`src/rtl/load_store_unit.sv`:
```
// load_store_unit
//
// Memory-access stage that sits after the ALU. The ALU result is the
// effective byte address and rs2 is the store data. A legal load or store
// becomes one request/acknowledge transaction on the data-memory bus, and
// the core is stalled until that transaction finishes. Byte and halfword
// accesses are placed on the correct byte lanes. Loads are sign- or
// zero-extended. Misaligned or illegal accesses are flagged without ever
// touching the bus.
//
// Optional feature: define LSU_TIMEOUT_EN to abort a request that gets no
// acknowledge within TIMEOUT_CYCLES REQ cycles. The abort pulses o_BusError
// during DONE. When the macro is undefined, REQ waits for ever and
// o_BusError is tied low.
//
// Ports:
//   i_clk, i_rst          clock, synchronous active-high reset
//   i_ALUResult           effective byte address
//   i_WriteData           store data (rs2)
//   i_MemRead/i_MemWrite  load / store present
//   i_Funct3              size and sign: 000 B, 001 H, 010 W, 100 BU, 101 HU
//   o_ReadData            registered, extended load result
//   o_Stall               hold PC/instruction while the access is pending
//   o_MisalignedFault     illegal or misaligned access (IDLE only)
//   o_BusError            timeout abort, one-cycle pulse in DONE
//   o_BusReq/o_BusWe      bus request, 1 = write
//   o_BusAddr             word-aligned address
//   o_BusWData            lane-replicated store data
//   o_BusByteEn           active byte lanes
//   i_BusAck/i_BusRData   acknowledge and read word (valid with ack)

module load_store_unit #(
  parameter int TIMEOUT_CYCLES = 255
) (
  input  logic        i_clk,
  input  logic        i_rst,
  input  logic [31:0] i_ALUResult,
  input  logic [31:0] i_WriteData,
  input  logic        i_MemRead,
  input  logic        i_MemWrite,
  input  logic [2:0]  i_Funct3,
  output logic [31:0] o_ReadData,
  output logic        o_Stall,
  output logic        o_MisalignedFault,
  output logic        o_BusError,
  output logic        o_BusReq,
  output logic        o_BusWe,
  output logic [31:0] o_BusAddr,
  output logic [31:0] o_BusWData,
  output logic [3:0]  o_BusByteEn,
  input  logic        i_BusAck,
  input  logic [31:0] i_BusRData
);

  typedef enum logic [1:0] {IDLE, REQ, DONE} state_t;

  state_t      state;
  logic [1:0]  lane_off;
  logic [2:0]  funct3_q;

  logic        access;
  logic        illegal;
  logic        legal_access;
  logic [3:0]  byte_en_next;
  logic [31:0] wdata_next;
  logic [7:0]  load_byte;
  logic [15:0] load_half;
  logic [31:0] load_value;

  // Decode the incoming instruction. Any condition that makes the access
  // illegal is accumulated into one flag. Lane enables and replicated
  // store data depend only on the size bits.
  always_comb begin
    access  = i_MemRead ^ i_MemWrite;
    illegal = 1'b0;

    if (i_MemRead && i_MemWrite)
      illegal = 1'b1;

    if (i_MemWrite && !i_MemRead) begin
      case (i_Funct3)
        3'b000, 3'b001, 3'b010: illegal = illegal;
        default:                illegal = 1'b1;
      endcase
    end

    if (i_MemRead && !i_MemWrite) begin
      case (i_Funct3)
        3'b000, 3'b001, 3'b010, 3'b100, 3'b101: illegal = illegal;
        default:                                illegal = 1'b1;
      endcase
    end

    // Halfword needs an even address. Word needs a 4-byte-aligned address.
    if ((i_MemRead || i_MemWrite) && (i_Funct3[1:0] == 2'b01) && i_ALUResult[0])
      illegal = 1'b1;
    if ((i_MemRead || i_MemWrite) && (i_Funct3[1:0] == 2'b10) && (i_ALUResult[1:0] != 2'b00))
      illegal = 1'b1;

    legal_access = access && !illegal;

    case (i_Funct3[1:0])
      2'b00: begin
        byte_en_next = 4'b0001 << i_ALUResult[1:0];
        wdata_next   = {4{i_WriteData[7:0]}};
      end
      2'b01: begin
        byte_en_next = 4'b0011 << i_ALUResult[1:0];
        wdata_next   = {2{i_WriteData[15:0]}};
      end
      default: begin
        byte_en_next = 4'b1111;
        wdata_next   = i_WriteData;
      end
    endcase
  end

  // Pick the addressed lane out of the returned word and extend it. The
  // lane offset and size were latched when the request started, so a
  // late change on the address inputs cannot corrupt the result.
  always_comb begin
    case (lane_off)
      2'd0:    load_byte = i_BusRData[7:0];
      2'd1:    load_byte = i_BusRData[15:8];
      2'd2:    load_byte = i_BusRData[23:16];
      default: load_byte = i_BusRData[31:24];
    endcase
    load_half = lane_off[1] ? i_BusRData[31:16] : i_BusRData[15:0];

    case (funct3_q)
      3'b000:  load_value = {{24{load_byte[7]}}, load_byte};
      3'b001:  load_value = {{16{load_half[15]}}, load_half};
      3'b100:  load_value = {24'h000000, load_byte};
      3'b101:  load_value = {16'h0000, load_half};
      default: load_value = i_BusRData;
    endcase
  end

  // DONE is the cycle in which the core moves past the instruction, so the
  // stall drops there even though the access inputs are still present.
  assign o_Stall           = legal_access && (state != DONE);
  assign o_MisalignedFault = (state == IDLE) && illegal;

`ifdef LSU_TIMEOUT_EN
  localparam int COUNT_W = ($clog2(TIMEOUT_CYCLES + 1) > 8) ? $clog2(TIMEOUT_CYCLES + 1) : 8;

  logic [COUNT_W-1:0] wait_count;
  logic               bus_error_q;

  assign o_BusError = bus_error_q;

  // Transaction FSM with a wait counter. The counter holds the number of
  // ack-less REQ cycles already completed. When it equals TIMEOUT_CYCLES-1
  // with no ack, the current cycle is the TIMEOUT_CYCLES-th one and the
  // request is abandoned. An ack in that same cycle still wins.
  always_ff @(posedge i_clk) begin
    if (i_rst) begin
      state       <= IDLE;
      o_BusReq    <= 1'b0;
      o_BusWe     <= 1'b0;
      o_BusAddr   <= 32'h0;
      o_BusWData  <= 32'h0;
      o_BusByteEn <= 4'b0000;
      o_ReadData  <= 32'h0;
      lane_off    <= 2'b00;
      funct3_q    <= 3'b000;
      wait_count  <= '0;
      bus_error_q <= 1'b0;
    end else begin
      case (state)
        IDLE: begin
          bus_error_q <= 1'b0;
          if (legal_access) begin
            o_BusAddr   <= {i_ALUResult[31:2], 2'b00};
            o_BusByteEn <= byte_en_next;
            o_BusWData  <= wdata_next;
            o_BusWe     <= i_MemWrite;
            lane_off    <= i_ALUResult[1:0];
            funct3_q    <= i_Funct3;
            wait_count  <= '0;
            o_BusReq    <= 1'b1;
            state       <= REQ;
          end
        end
        REQ: begin
          if (i_BusAck) begin
            if (!o_BusWe)
              o_ReadData <= load_value;
            o_BusReq <= 1'b0;
            state    <= DONE;
          end else if (wait_count == COUNT_W'(TIMEOUT_CYCLES - 1)) begin
            o_BusReq    <= 1'b0;
            o_ReadData  <= 32'h0;
            bus_error_q <= 1'b1;
            state       <= DONE;
          end else begin
            wait_count <= wait_count + 1'b1;
          end
        end
        DONE: begin
          bus_error_q <= 1'b0;
          state       <= IDLE;
        end
        default: state <= IDLE;
      endcase
    end
  end
`else
  logic unused_timeout_cycles;

  assign unused_timeout_cycles = ^TIMEOUT_CYCLES;
  assign o_BusError            = 1'b0;

  // Transaction FSM. Bus outputs stay registered and stable for the whole
  // REQ phase. The request waits indefinitely for the acknowledge.
  always_ff @(posedge i_clk) begin
    if (i_rst) begin
      state       <= IDLE;
      o_BusReq    <= 1'b0;
      o_BusWe     <= 1'b0;
      o_BusAddr   <= 32'h0;
      o_BusWData  <= 32'h0;
      o_BusByteEn <= 4'b0000;
      o_ReadData  <= 32'h0;
      lane_off    <= 2'b00;
      funct3_q    <= 3'b000;
    end else begin
      case (state)
        IDLE: begin
          if (legal_access) begin
            o_BusAddr   <= {i_ALUResult[31:2], 2'b00};
            o_BusByteEn <= byte_en_next;
            o_BusWData  <= wdata_next;
            o_BusWe     <= i_MemWrite;
            lane_off    <= i_ALUResult[1:0];
            funct3_q    <= i_Funct3;
            o_BusReq    <= 1'b1;
            state       <= REQ;
          end
        end
        REQ: begin
          if (i_BusAck) begin
            if (!o_BusWe)
              o_ReadData <= load_value;
            o_BusReq <= 1'b0;
            state    <= DONE;
          end
        end
        DONE: state <= IDLE;
        default: state <= IDLE;
      endcase
    end
  end
`endif

endmodule

```
`config.mk`:
```
export PLATFORM = asap7
export DESIGN_NAME = load_store_unit
export DESIGN_NICKNAME = d
export VERILOG_FILES = /design/src/rtl/load_store_unit.sv
export SDC_FILE = /design/constraint.sdc
export NUM_CORES = 1
export LEC_CHECK = 0
export BUFFER_PORTS_ARGS = -buffer_cell BUFx4_ASAP7_75t_R
export CORE_MARGIN = 1
export CORE_UTILIZATION = 39
export CORNER = BC
export CTS_BUF_LIST = BUFx4_ASAP7_75t_R
export DETAILED_ROUTE_END_ITERATION = 10
export GPL_ROUTABILITY_DRIVEN = 0
export PLACE_DENSITY_LB_ADDON = 0.08
export REMOVE_ABC_BUFFERS = 1
export SLEW_MARGIN = 10
export SYNTH_ARGS = -nofsm -noshare
export SYNTH_HDL_FRONTEND = slang
export SYNTH_SLANG_ARGS = --single-unit
```
`constraint.sdc`:
```
# times in ps, capacitances in fF
create_clock -name i_clk -period 600 [get_ports i_clk]
set_input_delay 60 -clock i_clk [delete_from_list [all_inputs] [get_ports i_clk]]
set_output_delay 60 -clock i_clk [all_outputs]
set_load 2 [all_outputs]
```
Word level (Yosys, flattened, before mapping):

Cells that the tools add are included.
W data, S select, Z words.

* logic and storage cells: 73
* register bits: 107
* output and inout bits: 105
* input port bits: 104

* bitwise operators: 2
* eq/ne operators: 15
* multiplexer cells: 18
* shift-type cells: 2
* reduce and logical (&&, ||, !) cells: 27

Operators with widths (count)
* $pmux W32 S4: 1
* $pmux W32 S2: 1
* $pmux W8 S3: 1
* $mux W16: 1
* $eq A3 B3 Y1 const B: 4
* $logic_and A1 B1 Y1: 10
* $mux W1: 9
* $pmux W4 S2: 1
* $eq A2 B1 Y1 const B: 3
* $eq A3 B1 Y1 const B: 2
* $logic_not A2 Y1: 3
* $logic_not A3 Y1: 2
* $ne A2 B2 Y1 const B: 3
* $reduce_and A3 Y1: 2
* $reduce_or A5 Y1: 1
* $eq A2 B2 Y1 const B: 2
* $mux W2: 2
* $pmux W2 S2: 1
* $reduce_and A2 Y1: 2
* $reduce_bool A2 Y1: 2
* $shl A1 B2 Y4 const A: 1
* $shl A2 B2 Y4 const A: 1
* $eq A3 B2 Y1 const B: 1
* $logic_not A1 Y1: 3
* 5 further kinds: 5

Longest topological paths before layout:

Gate-level depths: netlist of the first run.

* word-level depth: 12
* gate-level depth with buffers: 8
* gate-level depth less buffers: 5

Worst setup path before layout of the first run:

Ideal clock, no wire load.

* kind: input to register
* from: input i_MemRead
* to: register o_BusAddr[19]
* data arrival time: 213.0 ps
* setup time: 15.2 ps
* path slack: 371.8 ps
* stages on the path: 7
* path buffers: 3
* required time: 584.8 ps
* cell sequence: BUFx6f -> XOR2x2 -> AND3x1 -> AND4x1 -> BUFx3 -> BUFx2 -> OA211x2

* cells in the longest elaborated chain, start to end: 11
* elaborated cells between the ends (all ways): 20
* classes of those cells: mux (7); bitwise (1); reduce/logical (12)

RTL lines
* start: declaration: line 39 `input logic i_MemRead,`
* $logic_and A1 B1 Y1: line 77 `if (i_MemRead && i_MemWrite)`
* $mux W1: line 77
* $mux W1: line 81 `case (i_Funct3)`
* $mux W1: line 80 `if (i_MemWrite && !i_MemRead) begin`
* $mux W1: line 88 `case (i_Funct3)`
* $mux W1: line 87 `if (i_MemRead && !i_MemWrite) begin`
* $mux W1: line 95 `if ((i_MemRead || i_MemWrite) && (i_Funct3[1:0] == 2'b01) && i_ALUResult[0])`
* $mux W1: line 97 `if ((i_MemRead || i_MemWrite) && (i_Funct3[1:0] == 2'b10) && (i_ALUResult[1:0] != 2'b00))`
* $logic_not A1 Y1: line 100 `legal_access = access && !illegal;`
* $logic_and A1 B1 Y1 *: line 100
* $reduce_and A2 Y1 (no line) *
* end signal: assignment: line 231 `o_BusAddr <= {i_ALUResult[31:2], 2'b00};`
* end: declaration: line 48 `output logic [31:0] o_BusAddr,`

Every way passes the cells marked *; elsewhere a longest branch is shown, timed or not.
A chain may end at the register's enable or synchronous reset.

Worst setup path after layout of the first run:

* from: register lane_off[1]
* to: register o_ReadData[21]

* cells in the longest elaborated chain, start to end: 3
* elaborated cells between the ends (all ways): 6
* classes of those cells: eq/ne (2); mux (3); reduce/logical (1)

RTL lines
* start: declaration: line 58 `logic [1:0] lane_off;`
* start signal: assignment: line 235 `lane_off <= i_ALUResult[1:0];`
* $eq A2 B2 Y1, or another cell as far along: line 122 `case (lane_off)`
* $pmux W8 S3: line 122
* $pmux W32 S4 *: line 130 `case (funct3_q)`
* end signal: assignment: line 244 `o_ReadData <= load_value;`
* end: declaration: line 42 `output logic [31:0] o_ReadData,`

Marks and branches as above.

==> out/results.tsv, run 1 <==
stage	metric	value	unit
drt	residual DRC count	0	
hold_path	HP Class	in -> reg	
drt	final wirelength	2030	um
grt	GRT Overall Usage	0.0887	
flow_run	max cap viols	0	
drt	WL M3	896	um
drt	M4 wire length	241	um
clock_network	# clock sinks	107	
power	power per cell area	6490	nW/um2
clock_network	htree depth	3	
drt	post-route ant nets	0	
yosys	Async S/R FF share, synth	0	
layout	Layout area overhead	26.5	%
clock_network	CTS Root Cell	BUFx4	
setup_path	Critical path buffers and inverters	1	
sta	worst-margin pin slew	259	ps
placed_design	HPWL reported at the end of detailed placement	1460	um
setup_path	cell repeated most along the worst path	AO21x1	
yosys	commonest register cell after synthesis	DFFHQNx1	
setup_path	Max stage delay on crit path	110	ps
drt	DRT M2 WL	769	um
grt	first-pass GRT wire length	3040	um
yosys	syn avg cell area	0.126	um2
setup_path	worst-path cell chain	INVx1, AO21x1, AO21x1, OAI22x1, AOI221x1	
clock_network	Clk Latency, worst-skew pair	51	ps
power	sw frac	0.308	
grt	vias in the first global route	6141	
sta	hold slack final	31.3	ps
sta	fin crit share	0.549	
sta	Final Hold Viols	0	
clock_network	Hold Buf Count CTS	0	
yosys	cell taking the most area after synthesis	DFFHQNx1	
yosys	synthesized instance count	652	
power	Max VDD drop	1.65	mV
sta	Min Clock Period, post-route	329	ps
power	Psw	0.207	mW
placed_design	IO Port Bufs	205	
grt	gr busiest metal	M2	
setup_path	Crit Path Category	reg -> reg	
sta	max-slew violations	0	
setup_path	worst reg-to-reg path cell count	5	
setup_path	CP max-delay cell	DFFHQNx1	
layout	leading cell type in the layout, fill and taps excluded	BUFx4	
yosys	synth top area cells	DFFHQNx1 38%, OA211x2 13%, INVx1 6.7%	
power	Sequential Power Share	0.476	
drt	WL per Instance	2.18	um
layout	commonest non-fill, non-tap cells in the layout	214 x BUFx4, 126 x INVx1, 107 x DFFHQNx1	
drt	DRT iter0 DRCs	146	
layout	share of cells above drive strength 1	0.493	
yosys	synthesis-stage register bit count	107	
sta	setup_tns	0	ps
power	P_int	0.465	mW
grt	largest net degree at the start of global routing	78	
die	Initial Util	0.397	
die	Die Ht	16.5	um
hold_path	hold depth	3	
yosys	Yosys Warn Count	1	
setup_path	CP endpoint kind	flop	
yosys	Cell variety after synth	30	
layout	diodes inserted	0	
sta	RSZ-0062 raised after global routing	false	
sta	Final Setup Violations	0	
setup_path	CP Depth	5	
sta	Final Skew	3.78	ps
drt	first drt pass iteration count	3	
drt	vias per cell	6.81	
power	clock share of power	0.216	
clock_network	Setup Buffers After CTS	0	
die	Die W	16.5	um
grt	Global Route M2 Usage	0.194	
clock_network	clock tree buffer depth	2	
sta	Slew headroom	0.191	
setup_path	CP top delay family	compound AO/OA/AOI/OAI gates	
setup_path	reg-to-reg setup timing slack	271	ps
grt	M4 Use GR	0.0438	
layout	NumNets Final	923	
yosys	sequential area share after synthesis	0.381	
clock_network	CTS tree	done	
setup_path	peak fanout along the critical path	26	
yosys	Post-Synthesis Cell Area	81.9	um2
grt	routing usage on M3	0.168	
clock_network	clock slew seen by the registers of the worst setup and hold paths	25	ps
drt	Vias	6329	
grt	residual overflow from global routing	0	
status	outcome	finished, final reports clean	
die	die area	272	um2
die	Ports	209	
setup_path	CP Data Arrival Time	374	ps
die	FP Rows	53	
setup_path	Req. time, crit path	644	ps
power	P_leak	66.2	nW
clock_network	TritonCTS buffer count	9	
setup_path	Startpoint Class	flop	
clock_network	CTS resizes	0	
sta	fmax	3.04	GHz
power	Logic pwr share	0.308	
die	core box area	206	um2
yosys	post-synth top area share	0.381	
[stage by stage]
stage,setup WS [ps],area (um2),util,cells,total power [mW]
floorplan,266,77.5,-,600,0.455
global placement,241,102,0.494,914,0.537
detailed placement,240,102,0.494,914,0.538
CTS,278,104,0.502,930,0.676
global route,258,104,0.502,930,0.691
finish,271,104,0.502,930,0.672
[cells in the mapped netlist (3+ instances only)]
master	number
INVx1	126
DFFHQNx1	107
OA211x2	88
OR2x2	55
NAND2x1	47
BUFx2	44
AND2x2	24
AND3x1	23
AOI221x1	23
AO21x1	22
AOI22x1	14
OR3x1	14
AO221x1	9
AOI211x1	9
AOI21x1	9
OA22x2	7
BUFx6f	5
BUFx3	4
OA21x2	4
NOR3x1	3
[kinds of logic (layout without fill, tap and decap cells)]
group / count (synthesis) / count (layout) / share of synthesized area
AO/OA/AOI/OAI: 189 / 189 / 0.304
buffers and inverters: 180 / 350 / 0.121
AND/OR/NAND/NOR: 173 / 173 / 0.190
flip-flops: 107 / 107 / 0.381
XOR/XNOR: 2 / 2 / 0.00392
other: 1 / 3 / 0.000534
[tightest hold or removal path, stage by stage]
cell and delay (ps):
BUFx4 17, NAND2x1 8, AOI221x1 10
[cell type report]
| type | count | area (um2) |
|---|---|---|
| Sequential cell | 107 | 31.2 |
| Timing Repair Buffer | 208 | 21.2 |
| Clock buffer | 9 | 0.919 |
| Clock inverter | 7 | 0.831 |
| Tap cell | 106 | 3.09 |
| Fill cell | 1102 | 103 |
| Multi-Input combinational cell | 364 | 40.7 |
| Tie cell | 3 | 0.131 |
| Inverter | 126 | 5.51 |
[layer usage]
| layer | share of wire | vias up |
|---|---|---|
| M5 | 0.058 | 0 |
| M7 | 0 | - |
| M6 | 0 | 0 |
| M4 | 0.12 | 113 |
| M1 | - | 2531 |
| M3 | 0.44 | 414 |
| M2 | 0.38 | 3271 |
[registers in the layout (all words and copies together), names as in the netlist]
register and flops:
funct3_q 3, lane_off 2, o_BusAddr 30, o_BusByteEn 4, o_BusReq 1, o_BusWData 32, o_BusWe 1, o_ReadData 32
state 2
[worst paths after layout]
path / start / to
max: lane_off[1] / o_ReadData[21]
min: i_BusRData[17] / o_ReadData[17]
max reg2reg: lane_off[1] / o_ReadData[21]
min reg2reg: o_ReadData[2] / o_ReadData[2]
[power by group through the flow]
stage,clock network (mW),registers [mW],logic [mW]
2_1_floorplan,0,0.328,0.126
3_3_place_gp,0,0.331,0.206
3_5_place_dp,0,0.331,0.208
4_1_cts,0.147,0.320,0.208
5_1_grt,0.154,0.321,0.216
6_report,0.145,0.320,0.207
(Power assumes the default switching activity.)
==> run 2, diff against run 1 <==
clock period = 310 ps   (was 600 ps; I/O delays follow)
==> run 2 against run 1 <==
Against the previous run: total power rose by 94%; critical path depth rose by 1; utilization rose by 0.74 points; cell count rose by 1.6%; clock skew fell by 0.67 ps; fmax rose by 41%; non-clock buffer count rose by 15; flip-flop and latch count did not move; largest cell class unchanged; largest power group unchanged.
==> out/results.tsv, run 2 (same netlist as run 1, synthesis figures left out) <==
stage	metric	value	unit	change
status	outcome	finished, final reports clean		
power	P_leak	68.3	nW	+3.1%
grt	vias in the first global route	6196		+0.90%
sta	RSZ-0062 raised after global routing	false		
layout	Fill cells	1081		-1.9%
setup_path	CP endpoint kind	flop		
grt	residual overflow from global routing	0		unchanged
sta	Final WS setup	76.0	ps	-195 ps
sta	Slew headroom	0.637		+0.447
setup_path	Crit Path Category	reg -> reg		
placed_design	post-placement cell area	103	um2	+1.6%
layout	leading cell type in the layout, fill and taps excluded	BUFx4		
die	Initial Util	0.397		unchanged
power	Power, Total	1.31	mW	+94%
clock_network	CTS Root Cell	BUFx4		
drt	Vias	6358		+0.46%
placed_design	HPWL reported at the end of detailed placement	1510	um	+3.2%
die	die area	272	um2	unchanged
clock_network	htree depth	3		unchanged
grt	GRT Overall Usage	0.0889		+0.000211
clock_network	# clock sinks	107		unchanged
layout	commonest non-fill, non-tap cells in the layout	214 x BUFx4, 126 x INVx1, 107 x DFFHQNx1		
power	sw frac	0.312		+0.00333
grt	first-pass GRT wire length	3060	um	+0.86%
die	FP Rows	53		unchanged
layout	Layout area overhead	28.4	%	
clock_network	clock tree buffer depth	2		unchanged
sta	fin crit share	0.755		+0.206
layout	Seq. cell area	31.2	um2	unchanged
grt	largest net degree at the start of global routing	41		-47%
power	P_int	0.900	mW	+94%
power	Sequential Power Share	0.465		-0.011
die	Ports	209		unchanged
sta	Min Clock Period, post-route	234	ps	-95.2 ps
drt	post-route ant nets	0		unchanged
power	clock share of power	0.219		+0.003
flow_run	max cap viols	0		unchanged
drt	vias per cell	6.73		-1.1%
setup_path	Startpoint Class	flop		
sta	Final Setup Violations	0		unchanged
sta	hold slack final	2.67	ps	-28.6 ps
clock_network	CTS tree	done		
layout	final instance area	105	um2	+1.5%
setup_path	peak fanout along the critical path	40		+54%
hold_path	HP Class	in -> reg		
drt	WL M3	884	um	-1.3%
die	Die Ht	16.5	um	unchanged
clock_network	clock slew seen by the registers of the worst setup and hold paths	25	ps	about the same
layout	area of the multi-input gates	40.7	um2	unchanged
setup_path	CP Data Arrival Time	273	ps	-101 ps
layout	NumNets Final	938		+1.6%
sta	worst-margin pin slew	116	ps	-143 ps
layout	share of cells above drive strength 1	0.502		+0.00907
drt	DRT M2 WL	780	um	+1.4%
die	Die W	16.5	um	unchanged
power	Max VDD drop	3.07	mV	+87%
sta	fmax	4.27	GHz	+41%
sta	max-slew violations	0		unchanged
drt	DRT iter0 DRCs	128		-12%
layout	Largest regs	o_BusWData: 32 flops, o_ReadData: 32 flops, o_BusAddr: 30 flops		
sta	Final Hold Viols	0		unchanged
drt	WL per Instance	2.12	um	-2.6%
clock_network	Setup Buffers After CTS	0		unchanged
drt	first drt pass iteration count	4		+1
power	power per cell area	12400	nW/um2	+92%
placed_design	Setup WS pre-CTS	55.4	ps	-185 ps
setup_path	Req. time, crit path	349	ps	-295 ps
clock_network	Clk Latency, worst-skew pair	50	ps	about the same
power	Logic pwr share	0.316		+0.008
die	core box area	206	um2	unchanged
clock_network	TritonCTS buffer count	9		unchanged
drt	M4 wire length	210	um	-13%
power	Psw	0.407	mW	+97%
drt	final wirelength	2010	um	-0.99%
sta	Final Skew	3.12	ps	-0.666 ps
drt	residual DRC count	0		unchanged
placed_design	IO Port Bufs	205		unchanged
layout	diodes inserted	0		unchanged
-- run 2: cell types whose count changed in the layout (fill, tap and decap cells not counted) --
cell	previous run	this run
INVx6	1	3
BUFx3	3	10
CKINVDCx5p33	1	0
INVx5	0	1
BUFx6f	0	7
INVx3	1	0
INVx4	3	1
BUFx2	0	1
INVx2	1	2
-- run 2: metal layers --
| metal | vias to the layer above | GRT usage | part of all wire |
|---|---|---|---|
| M7 | - | 0 | 0 |
| M6 | 0 | 0 | 0 |
| M5 | 0 | 0.0351 | 0.064 |
| M4 | 132 | 0.0388 | 0.10 |
| M3 | 374 | 0.169 | 0.44 |
| M2 | 3291 | 0.194 | 0.39 |
| M1 | 2561 | - | - |
-- run 2: timing repair --
item                                   CTS  global route
endpoints found under the hold margin    0             1
gates resized for setup                  0             0
hold buffers                             0             1
-- run 2: layout make-up --
cell class | instances | area share
multi-input cells | 364 | 0.387
repair buffers | 223 | 0.218
flip-flops and latches | 107 | 0.297
inverters | 126 | 0.0524
tie cells | 3 | 0.00125
clock buffers | 9 | 0.00874
well taps | 106 | 0.0294
clock inverters | 7 | 0.00624
-- run 2: stage by stage --
step | instances | setup TNS (ps) | utilization
2_1_floorplan | 600 | -311 | -
3_3_place_gp | 928 | 0 | 0.501
3_5_place_dp | 928 | 0 | 0.501
4_1_cts | 944 | 0 | 0.509
5_1_grt | 945 | 0 | 0.509
6_report | 945 | 0 | 0.509
-- run 2: path summary, 6_finish.rpt --
kind                     to  cells past startpoint           start  slack [ps]
max reg2reg   o_ReadData[2]                      6        state[1]          76
min          o_ReadData[23]                      3  i_BusRData[23]           3
max           o_ReadData[2]                      6        state[1]          76
min reg2reg   o_ReadData[4]                      1   o_ReadData[4]          41
-- run 2: worst max-delay path, stage by stage (launching register included) --
cell,delay (ps)
DFFHQNx1,53
INVx1,18
OR4x1,26
BUFx3,50
AOI21x1,14
OA211x2,30
AOI211x1,11
-- run 2: power by group through the flow --
stage	Sequential (mW)	Combinational, mW	Clock [mW]
floorplan	0.636	0.244	0
global placement	0.629	0.412	0
detailed placement	0.629	0.415	0
CTS	0.608	0.416	0.289
global route	0.610	0.431	0.304
finish	0.608	0.413	0.287
==> run 3, diff against run 2 <==
ABC_AREA = 1   (was not set)
clock period = 210 ps   (was 310 ps; I/O delays follow)
==> run 3 against run 2 <==
Against the previous run: cell count increased by 25%; clock skew is 0.097 ps higher; sequential power rose by 41%; synthesized area up 21%; non-clock buffer count increased by 98; clock power rose by 44%; synthesized cell count is 21% higher; register-to-register slack worse by 68 ps; via count is 20% higher; global-route usage about the same; worst setup slack lost 68 ps; fmax rose by 16%.
==> out/results.tsv, run 3 <==
stage	metric	value	unit	change
status	outcome	finished, final reports clean		
setup_path	peak fanout along the critical path	39		-2.5%
layout	Layout area overhead	30.1	%	
clock_network	TritonCTS buffer count	9		unchanged
setup_path	reg-to-reg setup timing slack	8	ps	-68 ps
setup_path	worst reg-to-reg path cell count	8		+2
layout	Largest regs	o_BusWData: 32 flops, o_ReadData: 32 flops, o_BusAddr: 30 flops		
clock_network	Setup Buffers After CTS	0		unchanged
drt	WL per Instance	2.00	um	-5.8%
grt	residual overflow from global routing	0		unchanged
yosys	Post-Synthesis Cell Area	98.9	um2	+21%
sta	Final WS setup	8.45	ps	-67.6 ps
sta	max-slew violations	0		unchanged
placed_design	Setup WS pre-CTS	5.61	ps	-49.8 ps
yosys	Commonest cells post-synth	130 x INVx1, 117 x AOI21x1, 107 x DFFHQNx1, 78 x OAI21x1, 75 x AO21x1		
die	Initial Util	0.398		+0.00124
yosys	Async S/R FF share, synth	0		unchanged
sta	fmax	4.96	GHz	+16%
yosys	cell taking the most area after synthesis	DFFHQNx1		
yosys	syn avg cell area	0.126	um2	+0.14%
drt	DRT iter0 DRCs	77		-40%
layout	commonest non-fill, non-tap cells in the layout	215 x BUFx4, 129 x INVx1, 117 x AOI21x1		
grt	vias in the first global route	7366		+19%
placed_design	HPWL reported at the end of detailed placement	1800	um	+19%
clock_network	CTS Root Cell	BUFx4		
hold_path	hold depth	2		-1
power	P_leak	81.8	nW	+20%
flow_run	max cap viols	0		unchanged
setup_path	CP max-delay cell	DFFHQNx1		
drt	final wirelength	2360	um	+17%
setup_path	Crit Path Category	reg -> reg		
yosys	post-synth top area share	0.315		-0.0658
power	power per cell area	15700	nW/um2	+26%
hold_path	Hold Path Origin	i_rst		
drt	vias per cell	6.46		-3.9%
power	Power, Total	2.02	mW	+54%
yosys	Yosys Warn Count	1		unchanged
layout	leading cell type in the layout, fill and taps excluded	BUFx4		
setup_path	Startpoint Class	flop		
yosys	synthesized instance count	787		+21%
power	Max VDD drop	4.93	mV	+60%
setup_path	Max stage delay on crit path	42	ps	-11 ps
layout	Fill cells	1378		+27%
die	Ports	209		unchanged
grt	GRT Overall Usage	0.0885		-0.000388
setup_path	cell repeated most along the worst path	INVx1		
die	Die W	17.9	um	+8.7%
clock_network	htree depth	3		unchanged
sta	Final Setup Violations	0		unchanged
placed_design	IO Port Bufs	205		unchanged
drt	post-route ant nets	0		unchanged
layout	diodes inserted	0		unchanged
setup_path	Crit Reg-Reg Startpoint	state[0]		
yosys	Cell variety after synth	28		-6.7%
layout	NumNets Final	1161		+24%
drt	first drt pass iteration count	2		-2
sta	Final Hold Viols	0		unchanged
clock_network	Clk Latency, worst-skew pair	50	ps	about the same
yosys	sequential area share after synthesis	0.315		-0.0658
grt	first-pass GRT wire length	3680	um	+20%
sta	fin crit share	0.960		+0.205
layout	share of cells above drive strength 1	0.392		-0.110
clock_network	clock tree buffer depth	2		unchanged
setup_path	CP Data Arrival Time	242	ps	-31 ps
hold_path	Hold EP	o_BusAddr[15]		
yosys	synth top area cells	DFFHQNx1 32%, AOI21x1 14%, NAND3x1 12%		
drt	residual DRC count	0		unchanged
sta	Final Skew	3.22	ps	+0.0966 ps
clock_network	CTS tree	done		
setup_path	Req. time, crit path	250	ps	-99 ps
drt	Vias	7615		+20%
setup_path	R2R Path End	o_ReadData[22]		
die	FP Rows	58		+9.4%
hold_path	HP Class	in -> reg		
setup_path	CP endpoint kind	flop		
die	core box area	249	um2	+20%
clock_network	clock slew seen by the registers of the worst setup and hold paths	23	ps	-2 ps
die	die area	321	um2	+18%
sta	Slew headroom	0.706		+0.0688
grt	largest net degree at the start of global routing	40		-2.4%
sta	worst-margin pin slew	94.1	ps	-22.0 ps
yosys	commonest register cell after synthesis	DFFHQNx1		
setup_path	worst-path cell chain	INVx1, AND2x2, NAND2x2, NOR2x1, INVx1, BUFx6f, AO21x1, AOI21x1		
yosys	cell with the most instances after synthesis	INVx1		
clock_network	# clock sinks	107		unchanged
yosys	synthesis-stage register bit count	107		unchanged
sta	Min Clock Period, post-route	202	ps	-32.4 ps
die	Die Ht	17.9	um	+8.7%
==> run 3: changes by cell type after synthesis, sizes merged, moves of 20 or more <==
cell	delta
AOI21	+108
OA211	-80
OAI21	+78
NAND3	+72
OR2	-55
AO21	+53
AND3	-20
==> run 3: routing by layer <==
layer / up-vias / track usage / routed length, um
M4: 109 / 0.0342 / 202
M2: 4008 / 0.197 / 949
M1: 3128 / - / -
M6: 0 / 0 / 0
M5: 0 / 0.0234 / 85
M7: - / 0 / 0
M3: 370 / 0.177 / 1120
==> run 3: how the worst max path moves through the flow <==
stage,from,endpoint,cells after the start
detailed placement,i_Funct3[1],o_BusAddr[31],9
global route,state[0],o_ReadData[4],8
CTS,state[1],o_MisalignedFault,4
global placement,i_Funct3[1],o_BusAddr[3],9
floorplan,state[1],funct3_q[0],4
finish,state[0],o_ReadData[22],8
==> run 3: critical path, delay by kind of cell (launching register included) <==
family / cells / cell delay, ps
compound gates: 2 / 41
simple gates: 3 / 40
flops: 1 / 42
buf+inv: 3 / 40
==> run 3: cell type report <==
cell class                      instances  area [um2]  share of cell area
Clock buffer                           10        1.02             0.00793
Tap cell                              116        3.38              0.0263
Inverter                              135        6.14              0.0477
Timing Repair inverter                  1      0.0875            0.000679
Timing Repair Buffer                  321        30.8               0.239
Tie cell                                3       0.131             0.00102
Multi-Input combinational cell        479        55.5               0.431
Sequential cell                       107        31.2               0.242
Clock inverter                          6       0.510             0.00396
==> run 3: cell families (layout without fill, tap and decap cells) <==
kind of cell           count (synthesis)  count (layout)  share of synthesized area
AO/OA/AOI/OAI                        315             315                      0.355
XOR/XNOR                               2               2                    0.00324
buffers and inverters                200             473                      0.126
flip-flops                           107             107                      0.315
other                                  1               3                   0.000442
AND/OR/NAND/NOR                      162             162                      0.200
==> run 3: repair_timing <==
item	4_1_cts	5_1_grt
endpoints found under the hold margin	62	9
pin swaps	0	1
hold buffers	62	9
cloned	1	0
gates resized for setup	5	2
endpoints found under the setup margin	1	5
==> run 3: stage by stage <==
| step | instance area [um2] | hold slack (ps) | std cells | TNS, ps | utilization |
|---|---|---|---|---|---|
| final | 129 | 1.98 | 1178 | 0 | 0.518 |
| after global routing | 129 | 0.0113 | 1178 | -0.0597 | 0.518 |
| after CTS | 128 | 0.0633 | 1169 | 0 | 0.515 |
| after detailed placement | 122 | 43.4 | 1090 | 0 | 0.490 |
| after global placement | 122 | 43.0 | 1090 | 0 | 0.490 |
| after floorplan | 92.6 | 15.7 | 724 | -31406 | - |
==> run 3: report_power, final <==
| group | switching, mW | total, mW | internal [mW] |
|---|---|---|---|
| clock network | 0.278 | 0.412 | 0.133 |
| logic | 0.418 | 0.747 | 0.328 |
| registers | 0.0182 | 0.857 | 0.839 |
| total | 0.715 | 2.02 | 1.30 |
